File: config.mk
export PLATFORM = asap7
export DESIGN_NAME = esm_issue_queue_flat
export DESIGN_NICKNAME = d
export VERILOG_FILES = /design/src/rtl/esm_issue_queue_if.sv /design/src/rtl/esm_issue_queue.sv /design/src/flat_wrapper.sv
export SDC_FILE = /design/constraint.sdc
export NUM_CORES = 1
export LEC_CHECK = 0
export BUFFER_PORTS_ARGS = -buffer_cell BUFx2_ASAP7_75t_R
export CORE_UTILIZATION = 29
export CORNER = BC
export DETAILED_ROUTE_END_ITERATION = 10
export PLACE_DENSITY_LB_ADDON = 0.25
export SLEW_MARGIN = 5
export SYNTH_ARGS = -nofsm -noshare
export SYNTH_HDL_FRONTEND = slang
export SYNTH_SLANG_ARGS = --single-unit
File: constraint.sdc
# times in ps, capacitances in fF
create_clock -name clk -period 405 [get_ports clk]
set_input_delay 60.75 -clock clk [delete_from_list [all_inputs] [get_ports clk]]
set_output_delay 60.75 -clock clk [all_outputs]
set_load 0.5 [all_outputs]
File: src/rtl/esm_issue_queue_if.sv
// Producer-side and ESM-side signals of the issue queue, bundled so the queue
// and its environment share one definition.
interface esm_issue_queue_if #(
  parameter int DEPTH = 8
);
  localparam int CW = $clog2(DEPTH + 1);

  logic          in_valid;
  logic [31:0]   in_instr;
  logic          in_ready;
  logic          flush;
  logic          stall;
  logic          issue_valid;
  logic [31:0]   issue_instr;
  logic          issue_alusrc;
  logic          issue_regwrite;
  logic          illegal;
  logic [CW-1:0] count;

  modport master (
    output in_valid, in_instr, flush, stall,
    input  in_ready, issue_valid, issue_instr, issue_alusrc, issue_regwrite, illegal, count
  );

  modport slave (
    input  in_valid, in_instr, flush, stall,
    output in_ready, issue_valid, issue_instr, issue_alusrc, issue_regwrite, illegal, count
  );
endinterface

File: src/rtl/esm_issue_queue.sv
// Issue front-end for the ESM execute stage: instruction FIFO, opcode decode and a
// registered issue slot that inserts bubbles when empty and holds on stall.
module esm_issue_queue #(
  parameter int          DEPTH     = 8,
  parameter logic [31:0] NOP_INSTR = 32'h0
) (
  input logic              clk,
  input logic              rst_n,
  esm_issue_queue_if.slave bus
);
  localparam int PW = $clog2(DEPTH);
  localparam int CW = $clog2(DEPTH + 1);

  logic [31:0]   mem_q [DEPTH];
  logic [PW-1:0] wr_ptr_q, wr_ptr_d;
  logic [PW-1:0] rd_ptr_q, rd_ptr_d;
  logic [CW-1:0] count_q, count_d;

  logic          issue_valid_q, issue_valid_d;
  logic [31:0]   issue_instr_q, issue_instr_d;
  logic          issue_alusrc_q, issue_alusrc_d;
  logic          issue_regwrite_q, issue_regwrite_d;
  logic          illegal_q, illegal_d;

  logic          full, empty, push, pop;
  logic [31:0]   head;
  logic          dec_valid, dec_as, dec_rw, dec_ill;
  logic [31:0]   dec_instr;

  assign full  = (count_q == CW'(DEPTH));
  assign empty = (count_q == '0);
  assign push  = bus.in_valid && !full;
  assign pop   = !bus.stall && !empty;
  assign head  = mem_q[rd_ptr_q];

  // The all-zero word is a deliberate bubble; any other unknown opcode is flagged.
  always_comb begin
    dec_valid = 1'b0;
    dec_as    = 1'b0;
    dec_rw    = 1'b0;
    dec_ill   = 1'b0;
    dec_instr = NOP_INSTR;
    case (head[6:0])
      7'b0000011: begin dec_valid = 1'b1; dec_as = 1'b1; dec_rw = 1'b1; dec_instr = head; end
      7'b0010011: begin dec_valid = 1'b1; dec_as = 1'b1; dec_rw = 1'b1; dec_instr = head; end
      7'b0110011: begin dec_valid = 1'b1; dec_as = 1'b0; dec_rw = 1'b1; dec_instr = head; end
      7'b0100011: begin dec_valid = 1'b1; dec_as = 1'b1; dec_rw = 1'b0; dec_instr = head; end
      7'b1010011: begin dec_valid = 1'b1; dec_as = 1'b0; dec_rw = 1'b0; dec_instr = head; end
      default:    dec_ill = (head != 32'h0);
    endcase
  end

  always_comb begin
    wr_ptr_d         = wr_ptr_q;
    rd_ptr_d         = rd_ptr_q;
    count_d          = count_q;
    issue_valid_d    = issue_valid_q;
    issue_instr_d    = issue_instr_q;
    issue_alusrc_d   = issue_alusrc_q;
    issue_regwrite_d = issue_regwrite_q;
    illegal_d        = illegal_q;
    if (bus.flush) begin
      wr_ptr_d         = '0;
      rd_ptr_d         = '0;
      count_d          = '0;
      issue_valid_d    = 1'b0;
      issue_instr_d    = NOP_INSTR;
      issue_alusrc_d   = 1'b0;
      issue_regwrite_d = 1'b0;
      illegal_d        = 1'b0;
    end else begin
      if (push) wr_ptr_d = wr_ptr_q + 1'b1;
      if (pop)  rd_ptr_d = rd_ptr_q + 1'b1;
      count_d = count_q + CW'(push) - CW'(pop);
      if (!bus.stall) begin
        if (empty) begin
          issue_valid_d    = 1'b0;
          issue_instr_d    = NOP_INSTR;
          issue_alusrc_d   = 1'b0;
          issue_regwrite_d = 1'b0;
          illegal_d        = 1'b0;
        end else begin
          issue_valid_d    = dec_valid;
          issue_instr_d    = dec_instr;
          issue_alusrc_d   = dec_as;
          issue_regwrite_d = dec_rw;
          illegal_d        = dec_ill;
        end
      end
    end
  end

  always_ff @(posedge clk or negedge rst_n) begin
    if (!rst_n) begin
      for (int i = 0; i < DEPTH; i++) mem_q[i] <= '0;
      wr_ptr_q         <= '0;
      rd_ptr_q         <= '0;
      count_q          <= '0;
      issue_valid_q    <= 1'b0;
      issue_instr_q    <= NOP_INSTR;
      issue_alusrc_q   <= 1'b0;
      issue_regwrite_q <= 1'b0;
      illegal_q        <= 1'b0;
    end else begin
      if (push && !bus.flush) mem_q[wr_ptr_q] <= bus.in_instr;
      wr_ptr_q         <= wr_ptr_d;
      rd_ptr_q         <= rd_ptr_d;
      count_q          <= count_d;
      issue_valid_q    <= issue_valid_d;
      issue_instr_q    <= issue_instr_d;
      issue_alusrc_q   <= issue_alusrc_d;
      issue_regwrite_q <= issue_regwrite_d;
      illegal_q        <= illegal_d;
    end
  end

  assign bus.in_ready       = !full;
  assign bus.count          = count_q;
  assign bus.issue_valid    = issue_valid_q;
  assign bus.issue_instr    = issue_instr_q;
  assign bus.issue_alusrc   = issue_alusrc_q;
  assign bus.issue_regwrite = issue_regwrite_q;
  assign bus.illegal        = illegal_q;
endmodule

File: src/flat_wrapper.sv
// flat-port wrapper written by rule: the top's interface ports become plain ports
module esm_issue_queue_flat 
#(
  parameter int          DEPTH     = 8,
  parameter logic [31:0] NOP_INSTR = 32'h0
)
  (clk, rst_n, bus_in_valid, bus_in_instr, bus_flush, bus_stall, bus_in_ready, bus_issue_valid, bus_issue_instr, bus_issue_alusrc, bus_issue_regwrite, bus_illegal, bus_count);
  esm_issue_queue_if #(.DEPTH(DEPTH)) bus_i ();
  input logic clk;
  input logic rst_n;
  input wire logic [$bits(bus_i.in_valid)-1:0] bus_in_valid;
  input wire logic [$bits(bus_i.in_instr)-1:0] bus_in_instr;
  input wire logic [$bits(bus_i.flush)-1:0] bus_flush;
  input wire logic [$bits(bus_i.stall)-1:0] bus_stall;
  output wire logic [$bits(bus_i.in_ready)-1:0] bus_in_ready;
  output wire logic [$bits(bus_i.issue_valid)-1:0] bus_issue_valid;
  output wire logic [$bits(bus_i.issue_instr)-1:0] bus_issue_instr;
  output wire logic [$bits(bus_i.issue_alusrc)-1:0] bus_issue_alusrc;
  output wire logic [$bits(bus_i.issue_regwrite)-1:0] bus_issue_regwrite;
  output wire logic [$bits(bus_i.illegal)-1:0] bus_illegal;
  output wire logic [$bits(bus_i.count)-1:0] bus_count;
  assign bus_i.in_valid = bus_in_valid;
  assign bus_i.in_instr = bus_in_instr;
  assign bus_i.flush = bus_flush;
  assign bus_i.stall = bus_stall;
  assign bus_in_ready = bus_i.in_ready;
  assign bus_issue_valid = bus_i.issue_valid;
  assign bus_issue_instr = bus_i.issue_instr;
  assign bus_issue_alusrc = bus_i.issue_alusrc;
  assign bus_issue_regwrite = bus_i.issue_regwrite;
  assign bus_illegal = bus_i.illegal;
  assign bus_count = bus_i.count;
  esm_issue_queue #(.DEPTH(DEPTH), .NOP_INSTR(NOP_INSTR)) u_core (.clk(clk), .rst_n(rst_n), .bus(bus_i));
endmodule
# After elaboration in Yosys (flattened, before gate mapping)
# Cells that the tools add are included.
dict set report totals {
  ff_bits 302
  input_bits 37
  wordCells 78
  output_inout_bits 41
}
dict set report classes {
  n_mux 31
  add_sub_neg 4
  magnitude_cmp 3
  n_reduce_logical 15
  n_eq_ne 7
  bitwise 2
}
# cell n
set ops {}
lappend ops {{$bwmux 256} 1}
lappend ops {{$mux 32} 7}
lappend ops {{$bmux 32 s3} 1}
lappend ops {{$demux 32 s3} 1}
lappend ops {{$reduce_bool 32->1} 1}
lappend ops {{$mux 1} 16}
lappend ops {{$eq 7x6->1 const B} 2}
lappend ops {{$mux 3} 4}
lappend ops {{$ge 4x4->1 const B} 2}
lappend ops {{$not 3->4} 2}
lappend ops {{$eq 7x2->1 const B} 1}
lappend ops {{$eq 7x5->1 const B} 1}
lappend ops {{$eq 7x7->1 const B} 1}
lappend ops {{$add 3x1->3 const B} 2}
lappend ops {{$reduce_or 3->1} 2}
lappend ops {{$reduce_or 5->1} 1}
lappend ops {{$add 4x1->4} 1}
lappend ops {{$eq 4x4->1 const B} 1}
lappend ops {{$logic_and 1x1->1} 4}
lappend ops {{$logic_not 1->1} 4}
lappend ops {{$logic_not 4->1} 1}
lappend ops {{$lt 4x1->1 const B} 1}
lappend ops {{$mux 4} 1}
lappend ops {{$reduce_bool 2->1} 2}
lappend ops {{other kinds (2)} 2}

# Logic depth before layout (Yosys ltp)
# Gate-level depths: netlist of the first run.
dict set report logic_depth {
  depth_word 10
  depth_mapped 11
  ltp_nobuf 9
}

# Worst setup path before layout of the first run
# No wires, ideal clock.
dict set report synth_path {
  path_type {register to register}
  from {register u_core.rd_ptr_q[0]}
  to {register u_core.illegal_q (netlist: u_core.bus.illegal)}
  path_stages_with_launch 11
  n_path_buf 3
  period_less_slack_ps 258.4
  setup_slack_ps 146.6
  arrival_ps 252.7
  t_required_ps 399.3
  setup_ps 5.7
  cell_sequence {DFFASRHQNx1 INVx3 BUFx6f BUFx12f BUFx12f AOI221x1 OA33x2 OR5x1 OR5x1 OR4x1 AO32x1}
}
dict set report synth_via {
  elab_chain_len 10
  word_cells_on_any_way 15
  cone_classes {eq/ne (5); mux (7); bitwise (1); reduce/logical (2)}
}
# item line_no
set synth_lines {}
lappend synth_lines {{from (decl)} esm_issue_queue.sv:16} ;# logic [PW-1:0] rd_ptr_q, rd_ptr_d;
lappend synth_lines {{from (signal assigned)} esm_issue_queue.sv:107} ;# rd_ptr_q <= rd_ptr_d;
lappend synth_lines {{$not 3->4 (not written as such) *} esm_issue_queue.sv:34} ;# assign head = mem_q[rd_ptr_q];
lappend synth_lines {{$bmux 32 s3 *} esm_issue_queue.sv:34}
lappend synth_lines {{$mux 32 (not written as such) * (2 in series)} esm_issue_queue.sv:34}
lappend synth_lines {{$eq 7x2->1 (tied with other cells)} esm_issue_queue.sv:43} ;# case (head[6:0])
lappend synth_lines {{$reduce_or 5->1 (no line)} --}
lappend synth_lines {{$mux 1 *} esm_issue_queue.sv:43}
lappend synth_lines {{$mux 1 *} esm_issue_queue.sv:76} ;# if (empty) begin
lappend synth_lines {{$mux 1 *} esm_issue_queue.sv:75} ;# if (!bus.stall) begin
lappend synth_lines {{$mux 1 *} esm_issue_queue.sv:62} ;# if (bus.flush) begin
lappend synth_lines {{to (signal assigned)} esm_issue_queue.sv:113} ;# illegal_q <= illegal_d;
lappend synth_lines {{to (decl)} esm_issue_queue.sv:23} ;# logic illegal_q, illegal_d;
# Every way passes the cells marked *; elsewhere a longest branch is shown, timed or not. The select of a mux whose other input is x is not followed.
# A chain may end at the register's enable or synchronous reset.

# Worst setup path in the final report of the first run
dict set report layout_path {
  from {register u_core.rd_ptr_q[2]}
  to {register u_core.issue_instr_q[12] (netlist: u_core.bus.issue_instr[12])}
}
dict set report layout_via {
  elab_chain_len 10
  word_cells_on_any_way 14
  cone_classes {eq/ne (5); mux (7); bitwise (1); reduce/logical (1)}
}
# item line_no
set layout_lines {}
lappend layout_lines {{$not 3->4 (not written as such) *} esm_issue_queue.sv:34}
lappend layout_lines {{$bmux 32 s3 *} esm_issue_queue.sv:34}
lappend layout_lines {{$mux 32 (not written as such) * (2 in series)} esm_issue_queue.sv:34}
lappend layout_lines {{$eq 7x2->1 (tied with other cells)} esm_issue_queue.sv:43}
lappend layout_lines {{$reduce_or 5->1 (no line)} --}
lappend layout_lines {{$mux 32 *} esm_issue_queue.sv:43}
lappend layout_lines {{$mux 32 *} esm_issue_queue.sv:76}
lappend layout_lines {{$mux 32 *} esm_issue_queue.sv:75}
lappend layout_lines {{$mux 32 *} esm_issue_queue.sv:62}
lappend layout_lines {{to (signal assigned)} esm_issue_queue.sv:110} ;# issue_instr_q <= issue_instr_d;
lappend layout_lines {{to (decl)} esm_issue_queue.sv:20} ;# logic [31:0] issue_instr_q, issue_instr_d;
# Marked as above.

==> results of run 1 <==
==> metal layers <==
metal	GRT usage (%)	vias up	wire, um
M1	-	5188	-
M3	14.7	714	2590
M2	18.2	8625	2190
M7	0	-	0
M5	1.44	0	145
M4	1.17	97	366
M6	0	0	0
==> cells by family after synthesis <==
group                      share of synthesized area [%]
and+or+nand+nor                                     22.7
AOI/OAI and AO/OA                                   19.0
DFF                                                 52.0
buffers and inverters                               5.80
xor gates and xnor gates                           0.369
other                                             0.0402
adders and majority gates                         0.0939
==> critical path, cell delays in order, from the launching register on <==
cell and delay (ps):
DFFASRHQNx1 70, NOR2x1 65, BUFx3 35, AO221x1 32
AND2x2 22, OA211x2 50, AO32x1 38
==> area by class of cell <==
type,count,share of cell area (%)
Tie cell,300,5.37
Clock buffer,27,2.83
Tap cell,253,3.02
Timing Repair Buffer,111,3.88
Multi-Input combinational cell,965,37.5
Inverter,60,1.10
Clock inverter,2,0.0596
Sequential cell,298,46.2
==> state kept, by name, summed over array words and instances (netlist names) <==
signal	count
u_core.wr_ptr_q	3
u_core.rd_ptr_q	3
u_core.bus.issue_regwrite	1
u_core.mem_q	256
u_core.bus.count	4
u_core.bus.issue_alusrc	1
u_core.bus.issue_instr	29
u_core.bus.illegal	1
==> worst paths after layout <==
kind,start,end,slack (ps),cells past startpoint
setup / recovery,u_core.rd_ptr_q[2],u_core.bus.issue_instr[12],70,6
hold reg to reg,u_core.bus.issue_regwrite,u_core.bus.issue_regwrite,48,2
hold / removal,rst_n,u_core.mem_q[242],2,2
setup reg to reg,u_core.rd_ptr_q[2],u_core.bus.issue_instr[12],70,6
max in group asynchronous,rst_n,u_core.mem_q[187],252,3
min in group clk,bus_flush,u_core.bus.count[1],11,3
==> cell usage in the layout, fill, tap and decap left out, drive strengths merged <==
cell,instances
DFFASRHQN,298
TIEHI,298
AO21,264
NOR2,259
NAND2,202
BUF,138
INV,62
AO33,47
OR2,37
AO32,30
AND2,22
OAI21,21
AND3,13
AO221,12
OR4,10
OA211,9
OR3,8
OR5,5
XNOR2,5
AOI21,4
OA21,3
AOI221,3
AND4,3
OA31,2
AO31,2
TIELO,2
AND5,1
AO22,1
OA33,1
FA,1
==> timing repair <==
action,4_1_cts,5_1_grt
hold endpoints to repair,8,0
gates resized for setup,0,0
hold buffers,2,0
==> through the flow <==
step                instance area (um2)  std cells  hold WS [ps]  power, uW  util [%]
global route                        244       2016         0.216       3420      32.8
detailed placement                  237       1985          48.2       2460      31.8
global placement                    237       1985          48.0       2460      31.8
floorplan                           230       1735          43.8       2330         -
finish                              244       2016          1.51       3320      32.8
CTS                                 244       2016          5.35       3330      32.8
==> cells in the mapped netlist (7+ instances only) <==
| cell | count |
|---|---|
| AND2x2 | 21 |
| AND3x1 | 13 |
| AO21x1 | 264 |
| AO221x1 | 12 |
| AO32x1 | 30 |
| AO33x2 | 47 |
| BUFx2 | 82 |
| BUFx3 | 10 |
| BUFx4f | 7 |
| BUFx6f | 10 |
| DFFASRHQNx1 | 298 |
| INVx1 | 58 |
| NAND2x1 | 202 |
| NOR2x1 | 259 |
| OA211x2 | 9 |
| OAI21x1 | 21 |
| OR2x2 | 37 |
| OR3x1 | 8 |
| OR4x1 | 10 |
==> where the power goes <==
group	switching, uW	total, uW	internal (uW)	leakage (uW)
sequential	187	1430	1240	0.0359
combinational	504	1010	509	0.0796
clock	396	873	477	0.00689
==> results.yml, run 1 <==
setup_path:
  end_kind: "register"
  cp.required_ps: 464
  start_kind: "register"
  arrival_ps: 394
  critPathMaxFanout: 29
  path_class: "register to register"
synth:
  ys_seq_area_share_pct: 52.0
  ys_types: 37
  synth_seq_cells: 298
  synth_top_area_share_pct: 52.0
  yosys.area.top_type: "DFFASRHQNx1"
  synth-main-ff-cell: "DFFASRHQNx1"
  async_reset_ff_share_pct: 100
  netlist_top_cells_area: "DFFASRHQNx1, AO21x1, NOR2x1"
  ys_warn_count: 1
  avgSynthCellArea_um2: 0.151
  syn_inst: 1437
  syn-cell-area_um2: 217
floorplanning:
  start_util_pct: 29.2
  ios: 78
  num_rows: 101
  die-area_um2: 863
  die_w_um: 29.4
  die_h_um: 29.4
  core-area_um2: 745
power_and_ir_drop:
  peakVddDrop_mv: 5.96
  p_leak_uw: 0.122
  powerDensity_nw_per_um2: 13600
clock_tree:
  cts_buffers: 18
  h-tree-depth: 1
  cts_num_sinks: 298
  cts_tree: "built"
  clkTransAtPathRegs_ps: 14
  clk_latency_ps: 69
  clock-root-buffer: "BUFx8"
  cts_max_path_buffers: 3
  postCtsSetupRepairBufs: 0
global_routing:
  grt_pass1_vias: 12900
  grt_max_degree: 78
  grt_pass1_wl_mm: 7.89
  grt-ovfl-total: 0
  grtUsageTotal_pct: 7.27
placed_design:
  numPortBuffers: 75
  dpl_worst_slack_ps: 83.3
  dp_hpwl_mm: 3.43
  gp_congestion: 0.564
route:
  num_vias: 14600
  drtIter0Drc: 388
  drt_wl_total_mm: 5.29
  dr.pass1.iters: 4
  ant_nets: 0
  drc: 0
  vias_per_cell: 7.25
  wl_per_cell_um: 2.63
run_status:
  status: "finished, final reports clean"
finish:
  drive_above_1_share_pct: 15.7
  layout.nets: 1792
  synthToLayoutAreaGrowth_pct: 12.5
  fillerInstances: 3433
  multi_input_area_um2: 91.8
  antenna_cells: 0
  regArea_um2: 113
worst_hold_path:
  min_path_type: "input port to async pin"
sta:
  min_period_ps: 335
  clock_skew_ps: 6.88
  hold_violations: 0
  tns_ps: 0
  relSlewSlack_pct: 28.8
  period_share_pct: 82.8
  setup_slack_ps: 69.8
  fmax_mhz: 2980
  drv_slew: 0
  grt_setup_unrepaired: "false"
  setup_viol: 0
  worst_slew_pin_slew_ps: 228
run:
  drv_cap: 0
Power figures use the tool's default switching activity.
==> run 2, diff against run 1 <==
--- a/config.mk
+++ b/config.mk
@@ -5,6 +5,7 @@
 export SDC_FILE = /design/constraint.sdc
 export NUM_CORES = 1
 export LEC_CHECK = 0
+export ABC_AREA = 1
 export BUFFER_PORTS_ARGS = -buffer_cell BUFx2_ASAP7_75t_R
 export CORE_UTILIZATION = 29
 export CORNER = BC
==> constraint.sdc (replaced) <==
# times in ps, capacitances in fF
create_clock -name clk -period 340 [get_ports clk]
set_input_delay 51 -clock clk [delete_from_list [all_inputs] [get_ports clk]]
set_output_delay 51 -clock clk [all_outputs]
set_load 0.5 [all_outputs]
==> results.yml, run 2 <==
clock_tree:
  h-tree-depth: 1
  cts_resized: 0
  cts_tree: "built"
  clk_latency_ps: 71
  clock-root-buffer: "BUFx8"
  cts_max_path_buffers: 3
  cts_num_sinks: 298
  clkTransAtPathRegs_ps: 14
  cts_buffers: 19
finish:
  antenna_cells: 0
  fillerInstances: 4056
  final_cell_mix: "INVx1, DFFASRHQNx1, TIEHIx1"
  regArea_um2: 113
  layout.nets: 2270
  fin_util_pct: 33.1
  multi_input_area_um2: 107
  final_common_cell: "INVx1"
  synthToLayoutAreaGrowth_pct: 13.2
  largest_reg_flops: 256
  drive_above_1_share_pct: 13.0
  instances_no_fill: 2511
  top_register: "u_core.mem_q"
synth:
  syn_inst: 1857
  ys_warn_count: 1
  async_reset_ff_share_pct: 100
  netlist_top_cells_area: "DFFASRHQNx1, NOR2x1, NAND2x1"
  syn-cell-area_um2: 245
  synth_top_area_share_pct: 46.0
  synth_seq_cells: 298
  avgSynthCellArea_um2: 0.132
  yosys.area.top_type: "DFFASRHQNx1"
  synth_most_common_cell: "INVx1"
  ys_seq_area_share_pct: 46.0
  synth-main-ff-cell: "DFFASRHQNx1"
  ys_types: 34
  yosys-top-cells-count: "INVx1, DFFASRHQNx1, NOR2x1"
sta:
  setup_slack_ps: 33.5
  setup_viol: 0
  fmax_mhz: 3260
  hold_violations: 1
  grt_setup_unrepaired: "false"
  min_period_ps: 307
  worst_slew_pin_slew_ps: 204
  drv_slew: 0
  relSlewSlack_pct: 36.2
  tns_ps: 0
  period_share_pct: 90.2
  clock_skew_ps: 7.67
  whs_ps: -0.102
floorplanning:
  die_h_um: 31.1
  die-area_um2: 967
  ios: 78
  die_w_um: 31.1
  num_rows: 107
  core-area_um2: 839
  start_util_pct: 29.2
setup_path:
  arrival_ps: 356
  path_class: "register to register"
  critPathMaxFanout: 30
  cp.required_ps: 390
  start_kind: "register"
  end_kind: "register"
  reg2reg_slack_ps: 33
  reg2reg_depth: 11
placed_design:
  gp_congestion: 0.544
  placed_cells: 2442
  dpl_worst_slack_ps: 48.8
  dp_hpwl_mm: 3.70
  numPortBuffers: 75
global_routing:
  grt_max_degree: 96
  grt_pass1_wl_mm: 8.50
  grt-ovfl-total: 0
  grtUsageTotal_pct: 6.89
  grt_pass1_vias: 14900
route:
  num_vias: 16400
  wl_per_cell_um: 2.20
  ant_nets: 0
  vias_per_cell: 6.52
  drt_wl_total_mm: 5.52
  dr.pass1.iters: 4
  drtIter0Drc: 398
  drc: 0
worst_hold_path:
  min_path_type: "input port to async pin"
run_status:
  status: "finished with violations"
  violations: "negative hold slack"
power_and_ir_drop:
  peakVddDrop_mv: 4.98
  p_leak_uw: 0.134
  powerDensity_nw_per_um2: 15700
run:
  drv_cap: 0
[run 2: path summary, 6_finish.rpt]
check	start	to
min in group clk	bus_in_instr[26]	u_core.mem_q[154]
worst max register to register	u_core.rd_ptr_q[0]	u_core.bus.issue_instr[28]
worst min register to register	u_core.bus.issue_instr[1]	u_core.bus.issue_instr[1]
worst max-delay path	u_core.rd_ptr_q[0]	u_core.bus.issue_instr[28]
max in group asynchronous	rst_n	u_core.bus.issue_instr[21]
worst min-delay path	rst_n	u_core.mem_q[170]
[run 2: what timing repair did]
item                                   in CTS  in global routing
hold buffers                               37                  0
setup buffers                               0                  0
endpoints found under the hold margin      70                  0
[run 2: power breakdown]
| part | total, uW | internal (uW) | switching, uW | leakage (uW) |
|---|---|---|---|---|
| clock network | 1070 | 586 | 489 | 0.00721 |
| logic | 1770 | 658 | 1110 | 0.0949 |
| registers | 1520 | 1390 | 129 | 0.0321 |
| total | 4370 | 2640 | 1730 | 0.134 |
[run 2: critical path, cell delays in order (launching register included)]
cell         delay [ps]
DFFASRHQNx1          53
BUFx6f               27
BUFx6f               33
NAND2x1              19
AOI21x1              11
OAI21x1              12
NAND2x1              16
INVx1                15
AO21x2               21
NAND3x1              10
BUFx3                28
OAI22x1              15
[run 2: per-stage QoR]
stage                     power, uW  cell area [um2]
after floorplan                3080              258
after global placement         3310              267
after detailed placement       3320              267
after CTS                      4410              278
after global routing           4540              278
final                          4370              278
[run 2: kinds of logic (layout without fill, tap and decap cells)]
family,Yosys count,after routing,synth area share [%]
xor+xnor,2,2,0.131
other cells,2,300,0.0356
flops,298,298,46.0
fa+ha+maj,1,1,0.0832
buf+inv,438,526,10.4
compound gates,491,491,20.7
simple gates,625,625,22.7
[run 2: area by class of cell]
cell class	count	area share [%]
sequential	298	40.7
clock inverter	3	0.205
tap	268	2.81
multi-input combinational	1119	38.5
timing repair buffer	164	5.30
inverter	330	5.25
clock buffer	29	2.56
tie	300	4.72
[run 2: layer usage]
layer	routed length [um]	share of wire (%)	track usage, %	up-vias
M7	0	0	0	-
M6	0	0	0	0
M5	89	1.6	0.931	0
M4	325	5.9	0.909	72
M3	2710	49	14.2	608
M2	2390	43	17.4	9575
M1	-	-	-	6126
==> run 3, diff against run 2 <==
--- a/config.mk
+++ b/config.mk
@@ -5,12 +5,13 @@
 export SDC_FILE = /design/constraint.sdc
 export NUM_CORES = 1
 export LEC_CHECK = 0
-export ABC_AREA = 1
 export BUFFER_PORTS_ARGS = -buffer_cell BUFx2_ASAP7_75t_R
 export CORE_UTILIZATION = 29
 export CORNER = BC
 export DETAILED_ROUTE_END_ITERATION = 10
+export GPL_TIMING_DRIVEN = 0
 export PLACE_DENSITY_LB_ADDON = 0.25
+export SETUP_SLACK_MARGIN = 10.0
 export SLEW_MARGIN = 5
 export SYNTH_ARGS = -nofsm -noshare
 export SYNTH_HDL_FRONTEND = slang
==> results.yml, run 3 (synthesized netlist as in run 1, its figures left out) <==
power_and_ir_drop:
  total_power_uw: 4140
  p_clk_share_pct: 26.9
  pwr-share-comb_pct: 32.1
  p_leak_uw: 0.130
  internal-power_uw: 2760
  powerDensity_nw_per_um2: 16400
  p_sw_uw: 1380
  switching_share_pct: 33.4
  peakVddDrop_mv: 6.35
  pwr-share-seq_pct: 41.0
floorplanning:
  die-area_um2: 863
  start_util_pct: 29.2
  die_h_um: 29.4
  ios: 78
  num_rows: 101
  core-area_um2: 745
  die_w_um: 29.4
finish:
  top_register: "u_core.mem_q"
  layout.nets: 1878
  antenna_cells: 0
  largest_reg_flops: 256
  drive_above_1_share_pct: 19.3
  final_cell_area_um2: 252
  final_cell_mix: "DFFASRHQNx1, TIEHIx1, AO21x1"
  synthToLayoutAreaGrowth_pct: 16.2
route:
  dr.pass1.iters: 6
  wl_per_cell_um: 3.11
  drtIter0Drc: 508
  dr_wl_m4_um: 646
  wl_m3_mm: 3.21
  drt_wl_total_mm: 6.54
  ant_nets: 0
  drc: 0
  num_vias: 16000
  wl_m2_mm: 2.53
  vias_per_cell: 7.61
setup_path:
  reg2reg_slack_ps: 16
  reg2reg_depth: 10
  critPathMaxFanout: 10
  arrival_ps: 385
  worst_r2r_endpoint: "u_core.bus.illegal"
  cp.required_ps: 401
  end_kind: "register"
  rr_startpoint: "u_core.rd_ptr_q[0]"
  path_class: "register to register"
  start_kind: "register"
sta:
  hold_violations: 0
  grt_setup_unrepaired: "false"
  tns_ps: 0
  worst_slew_pin_slew_ps: 242
  relSlewSlack_pct: 24.4
  period_share_pct: 95.2
  min_period_ps: 324
  fmax_mhz: 3090
  setup_slack_ps: 16.2
  clock_skew_ps: 8.66
  drv_slew: 0
  setup_viol: 0
global_routing:
  grt_max_degree: 103
  grt_pass1_wl_mm: 9.18
  grtUsageTotal_pct: 8.88
  grt_pass1_vias: 13700
  grt-ovfl-total: 0
worst_hold_path:
  min_path_type: "input port to register"
  whs_path_depth: 2
  hp-start: "bus_in_instr[26]"
  hold-path-endpoint: "u_core.mem_q[26]"
clock_tree:
  cts_buffers: 19
  clock-root-buffer: "BUFx8"
  cts_num_sinks: 298
  cts_resized: 0
  cts_tree: "built"
  clk_latency_ps: 69
  h-tree-depth: 1
  cts_max_path_buffers: 3
  clkTransAtPathRegs_ps: 16
placed_design:
  dpl_worst_slack_ps: 26.5
  dp_hpwl_mm: 4.44
  numPortBuffers: 75
  postPlaceCellArea_um2: 244
  gp_congestion: 0.586
run:
  drv_cap: 0
run_status:
  status: "finished, final reports clean"
==> run 3: cell types whose count changed in the layout (fill, tap and decap cells not counted), sizes merged, moves of 12 or more <==
cell   change
AO33      +47
NAND2     -79
OAI22     -30
NOR2      -27
BUF       +34
AO32      +29
INV      -271
AOI21    -109
AO21      +12
OA21      -13
OAI21     -57
==> run 3: metal layers <==
layer / vias to the layer above / GRT usage (%) / share of wire (%)
M7: - / 0 / 0
M6: 0 / 0 / 0
M5: 0 / 1.52 / 2.4
M4: 100 / 1.87 / 9.9
M3: 1159 / 18.1 / 49
M2: 9381 / 21.8 / 39
M1: 5362 / - / -
==> run 3: layout make-up <==
type                    instances  area, um2
plain buffers                 112       9.91
fillers                      3549        493
well taps                     253       7.38
multi-input cells             965       91.7
clock buffers                  31       7.58
flip-flops and latches        298        113
repair buffers                 84       6.97
clock inverters                 1      0.190
inverters                      60       2.70
tie cells                     300       13.1
==> run 3: power groups by stage <==
stage	clock network, uW	registers, uW	logic [uW]
after global routing	1160	1710	1380
after CTS	1120	1700	1320
final	1110	1700	1330
after floorplan	0	1700	1070
after detailed placement	0	1720	1320
after global placement	0	1750	1310
==> run 3: repair_timing <==
action	in CTS	in global routing
setup buffers	0	0
hold buffers	6	0
endpoints found under the hold margin	36	0
==> run 3: worst max path at each step <==
| stage | start | end | slack [ps] | cells after the start |
|---|---|---|---|---|
| final | u_core.rd_ptr_q[0] | u_core.bus.illegal | 16 | 10 |
| after global routing | u_core.rd_ptr_q[0] | u_core.bus.illegal | 12 | 10 |
| after CTS | u_core.rd_ptr_q[0] | u_core.bus.illegal | 23 | 10 |
| after detailed placement | u_core.rd_ptr_q[0] | u_core.bus.illegal | 26 | 10 |
| after global placement | rst_n | u_core.mem_q[24] | -126 | 1 |
| after floorplan | u_core.rd_ptr_q[0] | u_core.bus.illegal | 82 | 10 |
==> run 3: through the flow <==
step	std cells	util, %	hold WS (ps)
2_1_floorplan	1735	-	34.1
3_3_place_gp	2063	32.6	47.4
3_5_place_dp	2065	32.7	47.2
4_1_cts	2103	33.8	0.0567
5_1_grt	2104	33.9	0.146
6_report	2104	33.9	4.45
==> run 3: worst max-delay path, cell delays in order (launching register included) <==
cell         delay, ps
DFFASRHQNx1         55
INVx3               15
BUFx6f              19
BUFx4f              21
BUFx4f              28
BUFx3               30
OAI21x1              9
AO221x1             26
OR5x1               38
OR4x1               32
AO32x1              24
